--- src/rtl/segment7_scanner.sv ---
// Time-multiplexed 7-segment scan controller: drives one shared decoder a nibble at a time,
// registers the decoded pattern and sequences the anodes with an all-off guard interval.
module segment7_scanner #(
  parameter int DIGITS  = 4,
  parameter int ON_CYC  = 50000,
  parameter int GAP_CYC = 500
) (
  input  logic                  CLK,
  input  logic                  RST,
  input  logic [4*DIGITS-1:0]   VALUE,
  input  logic                  LOAD,
  input  logic                  LZS,
  input  logic [DIGITS-1:0]     DP,
  output logic [3:0]            DEC_IN,
  input  logic [7:0]            DEC_OUT,
  output logic [7:0]            SEG,
  output logic [DIGITS-1:0]     AN,
  output logic                  FRAME
);

  localparam int CNT_MAX = (ON_CYC > GAP_CYC) ? ON_CYC : GAP_CYC;
  localparam int CW      = $clog2(CNT_MAX + 1);
  localparam int IW      = $clog2(DIGITS);

  typedef enum logic [1:0] {SETUP, SHOW, GAP} state_t;

  state_t              state, state_next;
  logic [IW-1:0]       idx, idx_next, idx_inc;
  logic [CW-1:0]       cnt, cnt_next;
  logic [4*DIGITS-1:0] shadow, active, active_next;
  logic [DIGITS-1:0]   upper_zero;
  logic                boundary;
  logic                entering_setup;
  logic                blank;

  assign idx_inc = (idx == IW'(DIGITS - 1)) ? '0 : idx + 1'b1;

  always_comb begin
    state_next = state;
    idx_next   = idx;
    cnt_next   = cnt;
    unique case (state)
      SETUP: begin
        state_next = SHOW;
        cnt_next   = '0;
      end
      SHOW: begin
        if (cnt == CW'(ON_CYC - 1)) begin
          cnt_next = '0;
          if (GAP_CYC == 0) begin
            state_next = SETUP;
            idx_next   = idx_inc;
          end else begin
            state_next = GAP;
          end
        end else begin
          cnt_next = cnt + 1'b1;
        end
      end
      GAP: begin
        if (cnt == CW'(GAP_CYC - 1)) begin
          cnt_next   = '0;
          state_next = SETUP;
          idx_next   = idx_inc;
        end else begin
          cnt_next = cnt + 1'b1;
        end
      end
      default: state_next = SETUP;
    endcase
  end

  // The frame boundary is the edge into SETUP of digit 0; a LOAD on that very edge bypasses shadow.
  assign entering_setup = (state != SETUP) && (state_next == SETUP);
  assign boundary       = entering_setup && (idx_next == '0);
  assign active_next    = boundary ? (LOAD ? VALUE : shadow) : active;

  // upper_zero[k]: every nibble from the top digit down to digit k is zero.
  generate
    for (genvar gi = 0; gi < DIGITS; gi++) begin : g_upper
      assign upper_zero[gi] = (active[4*DIGITS-1:4*gi] == '0);
    end
  endgenerate

  assign blank = LZS && (idx != '0) && upper_zero[idx];

  always_ff @(posedge CLK) begin
    if (RST) begin
      state  <= SETUP;
      idx    <= '0;
      cnt    <= '0;
      shadow <= '0;
      active <= '0;
      DEC_IN <= '0;
      SEG    <= 8'hFF;
      AN     <= '1;
    end else begin
      state  <= state_next;
      idx    <= idx_next;
      cnt    <= cnt_next;
      active <= active_next;
      if (LOAD)
        shadow <= VALUE;
      if (entering_setup)
        DEC_IN <= active_next[4*idx_next +: 4];
      if (state == SETUP)
        SEG <= blank ? 8'hFF : {DEC_OUT[7] & ~DP[idx], DEC_OUT[6:0]};
      AN <= (state_next == SHOW) ? ~(DIGITS'(1) << idx_next) : '1;
    end
  end

  assign FRAME = (state == SETUP) && (idx == '0) && !RST;

endmodule

--- config.mk ---
export PLATFORM = ihp-sg13g2
export DESIGN_NAME = segment7_scanner
export DESIGN_NICKNAME = d
export VERILOG_FILES = /design/src/rtl/segment7_scanner.sv
export SDC_FILE = /design/constraint.sdc
export NUM_CORES = 1
export LEC_CHECK = 0
export BUFFER_PORTS_ARGS = -buffer_cell sg13g2_buf_1
export CORE_AREA = 30 30 135 138
export CTS_CLUSTER_DIAMETER = 200
export DETAILED_ROUTE_END_ITERATION = 8
export DIE_AREA = 0 0 165 168
export PLACE_DENSITY = 0.91
export SLEW_MARGIN = 20
export SYNTH_ARGS = -nofsm -noshare
export SYNTH_HDL_FRONTEND = slang
export SYNTH_SLANG_ARGS = --single-unit
--- constraint.sdc ---
create_clock -name CLK -period 1.67 [get_ports CLK]
set_input_delay 0.334 -clock CLK [delete_from_list [all_inputs] [get_ports CLK]]
set_output_delay 0.334 -clock CLK [all_outputs]
set_load 0.005 [all_outputs]
# [Word-level counts from Yosys, hierarchy flattened]
# Cells that the tools add are included.
[totals] ff_bits=68 romBits=0 ramBits=0 wordCells=58 latch_bits=0 n_memories=0 output_inout_bits=17
[op_classes] shifts=2 bitwise_logic=4 order_cmp=1 mux=16 eq_ne=6 div_mod_pow=0 n_reduce_logical=19 n_addsub=2 n_mul=0
[op_table] operator="16-bit two-way mux" n=4
[op_table] operator="16-bit case mux with 3 select lines" n=1
[op_table] operator="16-bit by 1-bit adder with 16-bit output, second input constant" n=1
[op_table] operator="16-bit equality test, second input constant" n=1
[op_table] operator="16-bit by 9-bit equality test with 1-bit output, second input constant" n=1
[op_table] operator="16-bit logical NOT" n=1
[op_table] operator="16-bit by 5-bit variable part select with 4-bit output" n=1
[op_table] operator="12-bit logical NOT" n=1
[op_table] operator="2-bit two-way mux" n=5
[op_table] operator="2-bit logical NOT" n=4
[op_table] operator="8-bit logical NOT" n=1
[op_table] operator="8-bit two-way mux" n=1
[op_table] operator="1-bit logical AND" n=6
[op_table] operator="2-bit case mux with 3 select lines" n=1
[op_table] operator="1-bit binary-select mux with 2-bit select" n=2
[op_table] operator="2-bit by 1-bit equality test with 1-bit output, second input constant" n=2
[op_table] operator="2-bit equality test, second input constant" n=2
[op_table] operator="4-bit logical NOT" n=1
[op_table] operator="4-bit NOT" n=1
[op_table] operator="2-bit nonzero test" n=2
[op_table] operator="1-bit by 2-bit << shifter with 4-bit output, first input constant" n=1
[op_table] operator="2-bit by 3-bit less-than comparator with 1-bit output, second input constant" n=1
[op_table] operator="3-bit nonzero test" n=1
[op_table] operator="2-bit by 1-bit adder with 2-bit output, second input constant" n=1
[op_table] operator="5 further kinds" n=7

# [Longest topological paths before layout]
# Gate-level depths: netlist (run 1).
[depth] word_depth=8 ltp_mapped=7 depth_no_buf=6

# [Worst setup path before layout (run 1)]
# Ideal clock, no wire load.
[synth_timing] path_kind="flip-flop to flip-flop" from="register cnt[11]" to="register DEC_IN[0]" synth_period_minus_slack_ns=1.422 setup_slack_ns=0.248 path_stages_with_launch=7 arrival_ns=1.295 path_cell_list="dfrbpq_1 -> or4_1 -> or3_1 -> nor4_2 -> mux2_1 -> a221oi_1 -> a21oi_1"
[synth_between] elab_chain_cells=8 elab_cells_between_ends=13 cone_classes="eq/ne (2); shift (1); mux (6); reduce/logical (4)"
[synth_rtl] item="start: declaration" line="29" source="logic [CW-1:0] cnt, cnt_next;"
[synth_rtl] item="start signal: assignment" line="100" source="cnt <= cnt_next;"
[synth_rtl] item="16-bit by 9-bit equality test with 1-bit output or 16-bit equality test (tied branches)" line="61, 48"
[synth_rtl] item="2-bit two-way mux, on equally long branches" line="61, 48"
[synth_rtl] item="2-bit case mux with 3 select lines" line="42" source="unique case (state)"
[synth_rtl] item="2-bit logical NOT" line="74" source="assign entering_setup = (state != SETUP) && (state_next == SETUP);"
[synth_rtl] item="1-bit logical AND" line="74"
[synth_rtl] item="1-bit logical AND" line="75" source="assign boundary = entering_setup && (idx_next == '0);"
[synth_rtl] item="16-bit two-way mux" line="76" source="assign active_next = boundary ? (LOAD ? VALUE : shadow) : active;"
[synth_rtl] item="16-bit by 5-bit variable part select with 4-bit output" line="105" source="DEC_IN <= active_next[4*idx_next +: 4];"
[synth_rtl] item="end signal: assignment" line="105"
[synth_rtl] item="end: declaration" line="14" source="output logic [3:0] DEC_IN,"
# Parallel ways exist; a longest one is shown, timed or not.
# A chain may end at the register's enable or synchronous reset.

# [Worst setup path after layout (run 1)]
[layout_timing] from="register cnt[1]" to="register active[14]"
[layout_between] elab_chain_cells=7 elab_cells_between_ends=12 cone_classes="eq/ne (2); mux (6); reduce/logical (4)"
[layout_rtl] item="16-bit by 9-bit equality test with 1-bit output or 16-bit equality test (tied branches)" line="61, 48"
[layout_rtl] item="2-bit two-way mux, on equally long branches" line="61, 48"
[layout_rtl] item="2-bit case mux with 3 select lines" line="42"
[layout_rtl] item="2-bit logical NOT" line="74"
[layout_rtl] item="1-bit logical AND" line="74"
[layout_rtl] item="1-bit logical AND *" line="75"
[layout_rtl] item="16-bit two-way mux *" line="76"
[layout_rtl] item="end signal: assignment" line="101" source="active <= active_next;"
[layout_rtl] item="end: declaration" line="30" source="logic [4*DIGITS-1:0] shadow, active, active_next;"
# Mark *: on every way between the ends. The rest lies on a longest branch, timed or not.

==> results of run 1 <==
-- flip-flops by register name (all words and copies together), names as in the netlist --
signal,flops
cnt,16
state,2
shadow,16
DEC_IN,4
SEG,8
AN,4
active,13
idx,2
-- per-layer routing --
layer | share of wire | GRT usage
Metal4 | 0.045 | 0.00161
Metal3 | 0.44 | 0.0976
Metal2 | 0.51 | 0.154
Metal5 | 0 | 0
-- cells by family after synthesis --
| logic type | after synthesis | share of synthesized area |
|---|---|---|
| other | 1 | 0.00118 |
| multiplexers | 25 | 0.0771 |
| buffers and inverters | 38 | 0.0384 |
| XOR/XNOR | 11 | 0.0260 |
| AND/OR/NAND/NOR | 160 | 0.245 |
| flip-flops | 65 | 0.518 |
| AO/OA/AOI/OAI | 57 | 0.0939 |
-- power by group --
| group | internal, mW | total (mW) | switching [mW] |
|---|---|---|---|
| Clock | 0.748 | 1.21 | 0.458 |
| Combinational | 0.0571 | 0.142 | 0.0845 |
| Sequential | 2.12 | 2.13 | 0.0106 |
| Total | 2.92 | 3.48 | 0.553 |
-- final cells by class --
type	instances	share of cell area
clock inverters	15	0.0109
clock buffers	17	0.0521
flip-flops and latches	65	0.423
inverters	23	0.0166
repair buffers	76	0.0736
multi-input cells	253	0.361
tie cells	65	0.0627
-- stage by stage --
step	utilization	hold WS (ns)	setup slack (ns)
after floorplan	-	0.281	0.248
after global placement	0.634	0.284	0.173
after detailed placement	0.634	0.293	0.0824
after CTS	0.676	0.155	0.0680
after global routing	0.679	0.146	-0.00666
final	0.679	0.165	0.124
-- cells in the mapped netlist, types with 9 or more instances --
| cell type | instances |
|---|---|
| nor3_1 | 9 |
| o21ai_1 | 20 |
| nand3_1 | 10 |
| nor3_2 | 9 |
| nor2_1 | 39 |
| and2_1 | 28 |
| buf_1 | 14 |
| nand2_1 | 28 |
| a22oi_1 | 9 |
| inv_1 | 23 |
| dfrbpq_1 | 65 |
| a21oi_1 | 20 |
| mux2_1 | 24 |
-- path summary, 6_finish.rpt --
path / from / endpoint / slack [ns] / depth (start not counted)
hold / removal: DEC_OUT[3] / SEG[3]$_SDFFE_PP1P_ / 0.17 / 3
hold reg to reg: SEG[7]$_SDFFE_PP1P_ / SEG[7]$_SDFFE_PP1P_ / 0.30 / 2
setup reg to reg: cnt[1]$_SDFFE_PP0P_ / active[14]$_SDFF_PP0_ / 0.12 / 8
setup / recovery: cnt[1]$_SDFFE_PP0P_ / active[14]$_SDFF_PP0_ / 0.12 / 8
-- worst reg2reg max path, delay by kind of cell, from the launching register on --
family          cells  stage delay (ns)
simple gates        5             0.74
buf+inv             2             0.34
flops               1             0.24
compound gates      1             0.10
==> out/results.tsv, run 1 <==
stage	metric	value	unit
outcome	status	finished, violations left	
outcome	violations	max-fanout violations	
final_layout	final_common_cell	buf_1	
die	dieHeight	168	um
yosys	synth-main-ff-cell	dfrbpq_1	
final_layout	fill_cells	551	
setup_path	cp_cell_sequence	nand3b_1, nor4_2, buf_2, nand4_1, o21ai_1, buf_1, nor2_1, nor3_2	
clock_network	holdBufCountCts	0	
sta	tns	0	ns
setup_path	slowest_stage	dfrbpq_1	
setup_path	slowest_delay	0.24	ns
clock_network	clkLatencyLatePin	0.34	ns
setup_path	path_class	reg2reg	
setup_path	cp-end-kind	flop	
sta	post-route-period-util	0.926	
clock_network	cts_resized	0	
worst_hold_path	hold_path.class	in2reg	
die	start_util	0.555	
final_layout	nets	533	
yosys	synth_top_area_frac	0.518	
global_route	gr-total-overflow	0	
drt	drc	0	
setup_path	critical_path_buf_inv_count	2	
die	rows	28	
clock_network	htree_num_levels	4	
yosys	synth_cell_types	31	
power	ir_worst_vdd	7.57	mV
sta	skew	0.00437	ns
final_layout	antenna_cells	0	
clock_network	cts.clk_slew.worst_paths	0.03	ns
yosys	postSynthAreaPerCell	17.2	um2
yosys	syn_area	6140	um2
sta	worstMarginPinSlew	0.594	ns
drt	viasPerCell	5.73	
sta	setup_viol	0	
die	n_tap_cell	0	
final_layout	regArea	3180	um2
die	pin_count	49	
sta	hold_viol	0	
yosys	netlist_instances	357	
drt	drtPass1Iterations	4	
die	core	11100	um2
clock_network	cts_max_path_buffers	2	
drt	wl_metal2	6300	um
global_route	grt_pass1_wl	19400	um
setup_path	critPathRequiredTime	1.87	ns
sta	slew_headroom	0.763	
sta	fmax	647	MHz
final_layout	area_growth	22.5	%
final_layout	final_layout_size_suffix_gt1_frac	0.0603	
flow_run	max_cap_viol_count	0	
yosys	synth.area.top_cells	dfrbpq_1, mux2_1, nor2_1	
yosys	ys_ff_latch	65	
final_layout	final_cells	514	
place	placed_cells	478	
place	portBuffers	48	
setup_path	startpoint_type	flop	
drt	wirelength	12300	um
final_layout	design_area	7520	um2
global_route	grt_pass1_vias	3030	
global_route	antenna_found_initial	0	
sta	min_period	1.55	ns
power	p_leak	257	nW
final_layout	most-common-layout-cells	buf_1, dfrbpq_1, tiehi	
setup_path	crit_path_max_fanout	8	
place	placed_area	7020	um2
place	hpwl	9830	um
drt	drt-initial-drc-count	176	
drt	dr_wl_metal4	549	um
yosys	yosysSeqAreaShare	0.518	
yosys	yosys_warnings	1	
sta	slew_violations	0	
sta	drv_fanout	1	
global_route	grt_max_degree	17	
drt	metal3WireLength	5450	um
setup_path	cp_top_family	simple AND/OR/NAND/NOR gates	
final_layout	multi_input_area	2710	um2
clock_network	tritoncts	done	
clock_network	clock_sinks	65	
die	die-area	27700	um2
power	power_density	462	nW/um2
drt	vias	2946	
place	globalplace.congestion	0.570	
die	dieWidth	165	um
global_route	grtUsageTotal	0.0618	
clock_network	root_buffer	buf_4	
drt	detail-route-antenna-nets	0	
clock_network	cts_setup_buffers	0	
drt	wl_per_cell	23.9	um
yosys	synth.largest_area_cell	dfrbpq_1	
power	power.total	3.48	mW
clock_network	cts_buffers	17	
setup_path	arrival	1.75	ns
Power figures use the tool's default switching activity.
==> run 2, diff against run 1 <==
--- a/config.mk
+++ b/config.mk
@@ -10,7 +10,8 @@
 export CTS_CLUSTER_DIAMETER = 200
 export DETAILED_ROUTE_END_ITERATION = 8
 export DIE_AREA = 0 0 165 168
-export PLACE_DENSITY = 0.91
+export PLACE_DENSITY = 0.8
+export SETUP_SLACK_MARGIN = 0.15
 export SLEW_MARGIN = 20
 export SYNTH_ARGS = -nofsm -noshare
 export SYNTH_HDL_FRONTEND = slang
==> out/results.tsv, run 2 (synthesis gave the netlist of run 1 again) <==
stage	metric	value	unit
global_route	grt_pass1_vias	2928	
final_layout	multi_input_area	2730	um2
setup_path	cp_cell_sequence	or4_1, or3_1, nor4_2, buf_4, mux2_1, a221oi_1, nor2_1	
sta	slew_violations	0	
place	globalplace.congestion	0.550	
clock_network	root_buffer	buf_4	
final_layout	most-common-layout-cells	buf_1, tiehi, dfrbpq_1	
drt	wl_per_cell	23.2	um
drt	drt-initial-drc-count	216	
drt	viasPerCell	5.72	
global_route	grtUsageTotal	0.0594	
clock_network	htree_num_levels	4	
drt	wirelength	12100	um
place	portBuffers	48	
setup_path	path_class	reg2reg	
setup_path	cp-end-kind	flop	
sta	hold_viol	0	
die	start_util	0.555	
place	placed_area	7030	um2
final_layout	design_area	7600	um2
global_route	grt_max_degree	17	
sta	post-route-period-util	0.881	
die	pin_count	49	
sta	rsz0062_at_grt	no	
global_route	grt_pass1_wl	18400	um
setup_path	crit_path_max_fanout	8	
sta	setup_viol	0	
outcome	violations	max-fanout violations	
sta	slew_headroom	0.861	
final_layout	area_growth	23.7	%
clock_network	tritoncts	done	
clock_network	cts_max_path_buffers	2	
final_layout	regArea	3190	um2
power	p_leak	254	nW
drt	detail-route-antenna-nets	0	
sta	tns	0	ns
final_layout	antenna_cells	0	
global_route	gr-total-overflow	0	
clock_network	clkLatencyLatePin	0.34	ns
setup_path	startpoint_type	flop	
sta	worstMarginPinSlew	0.348	ns
sta	fmax	679	MHz
drt	drtPass1Iterations	4	
die	rows	28	
die	dieWidth	165	um
power	power_density	460	nW/um2
setup_path	r2r_slack	0.20	ns
setup_path	arrival	1.69	ns
setup_path	slowest_delay	0.25	ns
final_layout	final_common_cell	buf_1	
die	n_tap_cell	0	
die	die-area	27700	um2
setup_path	cp_top_family	simple AND/OR/NAND/NOR gates	
setup_path	slowest_stage	or4_1	
drt	drc	0	
final_layout	nets	540	
sta	min_period	1.47	ns
global_route	antenna_found_initial	0	
sta	skew	0.00478	ns
worst_hold_path	hold_path.class	in2reg	
final_layout	fin_util	0.686	
clock_network	cts_buffers	17	
final_layout	final_layout_size_suffix_gt1_frac	0.0672	
final_layout	fill_cells	537	
clock_network	cts.clk_slew.worst_paths	0.03	ns
flow_run	max_cap_viol_count	0	
die	core	11100	um2
setup_path	critPathRequiredTime	1.89	ns
place	hpwl	9330	um
power	ir_worst_vdd	8.08	mV
outcome	status	finished, violations left	
die	dieHeight	168	um
drt	vias	2980	
final_layout	top_regs	cnt x16, shadow x16, active x13	
clock_network	clock_sinks	65	
setup_path	critical_path_buf_inv_count	1	
sta	drv_fanout	1	
==> run 2: through the flow <==
step	hold slack, ns	std cells	total power, mW	worst slack [ns]
finish	0.156	521	3.49	0.198
global route	0.134	521	3.59	0.118
CTS	0.142	513	3.51	0.169
detailed placement	0.289	479	2.29	0.101
global placement	0.284	479	2.28	0.154
floorplan	0.281	421	2.24	0.248
==> run 2: worst paths after layout <==
path	start	endpoint	depth (start not counted)
setup / recovery	cnt[13]$_SDFFE_PP0P_	DEC_IN[2]$_SDFFE_PP0P_	7
setup reg to reg	cnt[13]$_SDFFE_PP0P_	DEC_IN[2]$_SDFFE_PP0P_	7
hold / removal	DEC_OUT[6]	SEG[6]$_SDFFE_PP1P_	3
hold reg to reg	SEG[6]$_SDFFE_PP1P_	SEG[6]$_SDFFE_PP1P_	2
==> run 2: power breakdown <==
group	internal [mW]	switching (mW)	total, mW
combinational	0.0571	0.0829	0.140
sequential	2.12	0.0115	2.13
clock	0.749	0.472	1.22
==> run 2: layout make-up <==
cell class,count,area share
multi-input cells,253,0.359
repair buffers,83,0.0805
inverters,23,0.0167
clock inverters,15,0.0108
clock buffers,17,0.0516
tie cells,65,0.0621
flip-flops and latches,65,0.419
==> run 2: timing repair <==
| action | CTS | global route |
|---|---|---|
| pin swaps | 1 | 7 |
| gates cloned | 0 | 0 |
| endpoints found under the hold margin | 0 | 0 |
| setup buffers | 2 | 8 |
| hold buffers | 0 | 0 |
| endpoints found under the setup margin | 10 | 19 |
| gates resized for setup | 0 | 6 |
==> run 2: metal layers <==
layer,up-vias,global-route usage,wire length (um)
Metal1,1536,-,-
Metal2,1359,0.146,6270
Metal3,85,0.0953,5350
Metal4,0,0.00113,464
Metal5,-,0,0
==> run 2: worst min-delay path, delay by kind of cell <==
| family | cells | cell delay (ns) |
|---|---|---|
| buf+inv | 2 | 0.08 |
| compound gates | 1 | 0.04 |
==> run 3, diff against run 2 <==
--- a/config.mk
+++ b/config.mk
@@ -7,6 +7,7 @@
 export LEC_CHECK = 0
 export BUFFER_PORTS_ARGS = -buffer_cell sg13g2_buf_1
 export CORE_AREA = 30 30 135 138
+export CTS_BUF_LIST = sg13g2_buf_16
 export CTS_CLUSTER_DIAMETER = 200
 export DETAILED_ROUTE_END_ITERATION = 8
 export DIE_AREA = 0 0 165 168
==> out/results.tsv, run 3 (synthesis gave the netlist of run 1 again) <==
stage	metric	value	unit
outcome	status	finished, violations left	
outcome	violations	max-fanout violations	
clock_network	holdBufCountCts	0	
clock_network	cts.clk_slew.worst_paths	0.02	ns
sta	hold_viol	0	
drt	viasPerCell	5.83	
power	p_leak	245	nW
clock_network	cts_buffers	17	
clock_network	clkLatencyLatePin	0.21	ns
setup_path	slowest_stage	or4_1	
setup_path	crit_path_max_fanout	8	
clock_network	tritoncts	done	
sta	post-route-period-util	0.888	
setup_path	startpoint_type	flop	
sta	slew_violations	0	
die	dieHeight	168	um
die	die-area	27700	um2
die	pin_count	49	
setup_path	cp_cell_sequence	or4_1, or3_1, nor4_2, buf_2, mux2_1, a221oi_1, a21oi_1	
global_route	grt_max_degree	17	
final_layout	nets	537	
place	globalplace.congestion	0.550	
sta	skew	0.00741	ns
place	hpwl	9330	um
clock_network	clock_sinks	65	
sta	worstMarginPinSlew	0.352	ns
global_route	grt_use_metal3	0.0998	
drt	drc	0	
setup_path	critPathRequiredTime	1.76	ns
final_layout	area_growth	29.5	%
final_layout	most-common-layout-cells	buf_1, dfrbpq_1, tiehi	
die	dieWidth	165	um
setup_path	arrival	1.57	ns
final_layout	top_regs	cnt x16, shadow x16, active x13	
die	core	11100	um2
sta	setup_viol	0	
drt	wl_per_cell	23.7	um
final_layout	fin_util	0.718	
place	portBuffers	48	
drt	vias	3018	
global_route	grtUsageTotal	0.0609	
power	power_density	548	nW/um2
drt	wirelength	12300	um
die	rows	28	
drt	drt-initial-drc-count	203	
setup_path	r2r_slack	0.19	ns
clock_network	cts_max_path_buffers	2	
drt	drtPass1Iterations	4	
global_route	grt_pass1_vias	2996	
global_route	grt.busiest_layer	Metal2	
worst_hold_path	hold_path.class	in2reg	
setup_path	slowest_delay	0.26	ns
clock_network	root_buffer	buf_16	
sta	rsz0062_at_grt	no	
sta	slew_headroom	0.859	
global_route	gr-total-overflow	0	
final_layout	final_layout_size_suffix_gt1_frac	0.0695	
final_layout	antenna_cells	0	
sta	tns	0	ns
setup_path	cp-end-kind	flop	
sta	min_period	1.48	ns
power	ir_worst_vdd	6.26	mV
global_route	use_metal2	0.148	
place	placed_area	7030	um2
drt	detail-route-antenna-nets	0	
die	n_tap_cell	0	
die	start_util	0.555	
clock_network	htree_num_levels	4	
flow_run	max_cap_viol_count	0	
global_route	antenna_found_initial	0	
global_route	use_metal4	0.000644	
sta	fmax	675	MHz
sta	drv_fanout	1	
final_layout	design_area	7950	um2
setup_path	path_class	reg2reg	
global_route	grt_pass1_wl	18900	um
sta	hold_slack	0.278	ns
final_layout	final_common_cell	buf_1	
## run 3: final timing paths
| kind | start | endpoint | cells past startpoint |
|---|---|---|---|
| worst min-delay path | DEC_OUT[6] | SEG[6]$_SDFFE_PP1P_ | 3 |
| worst max register to register | cnt[11]$_SDFFE_PP0P_ | DEC_IN[0]$_SDFFE_PP0P_ | 7 |
| worst max-delay path | cnt[11]$_SDFFE_PP0P_ | DEC_IN[0]$_SDFFE_PP0P_ | 7 |
| worst min register to register | SEG[6]$_SDFFE_PP1P_ | SEG[6]$_SDFFE_PP1P_ | 2 |
## run 3: area by class of cell
type	instances	area [um2]
Sequential cell	65	3180
Fill cell	495	3120
Multi-Input combinational cell	253	2730
Clock buffer	17	771
Timing Repair Buffer	80	588
Tie cell	65	472
Inverter	23	125
Clock inverter	15	81.6
## run 3: metrics by stage
step	worst slack, ns	power [mW]	cells
final	0.188	4.36	518
after detailed placement	0.101	2.29	479
after global placement	0.154	2.28	479
after global routing	0.134	4.46	518
after CTS	0.174	4.38	514
after floorplan	0.248	2.24	421
## run 3: power by group
part           switching, mW  internal (mW)  total [mW]
clock network          0.591           1.49        2.08
logic                 0.0835         0.0571       0.141
registers             0.0111           2.12        2.13
total                  0.685           3.67        4.36
## run 3: timing repair
| action | 4_1_cts | 5_1_grt |
|---|---|---|
| gates resized for setup | 0 | 5 |
| setup buffers | 3 | 4 |
| pin swaps | 1 | 6 |
| endpoints found under the setup margin | 10 | 15 |
## run 3: layer usage
layer   wire length (um)  vias to the layer above
Metal5                16                        -
Metal4               625                        4
Metal3              5500                      104
Metal2              6160                     1380
Metal1                 -                     1530
## run 3: critical path, delay by kind of cell, from the launching register on
family | cells | cell delay, ns
compound gates | 2 | 0.24
simple gates | 3 | 0.55
mux | 1 | 0.18
flops | 1 | 0.22
buf+inv | 1 | 0.17
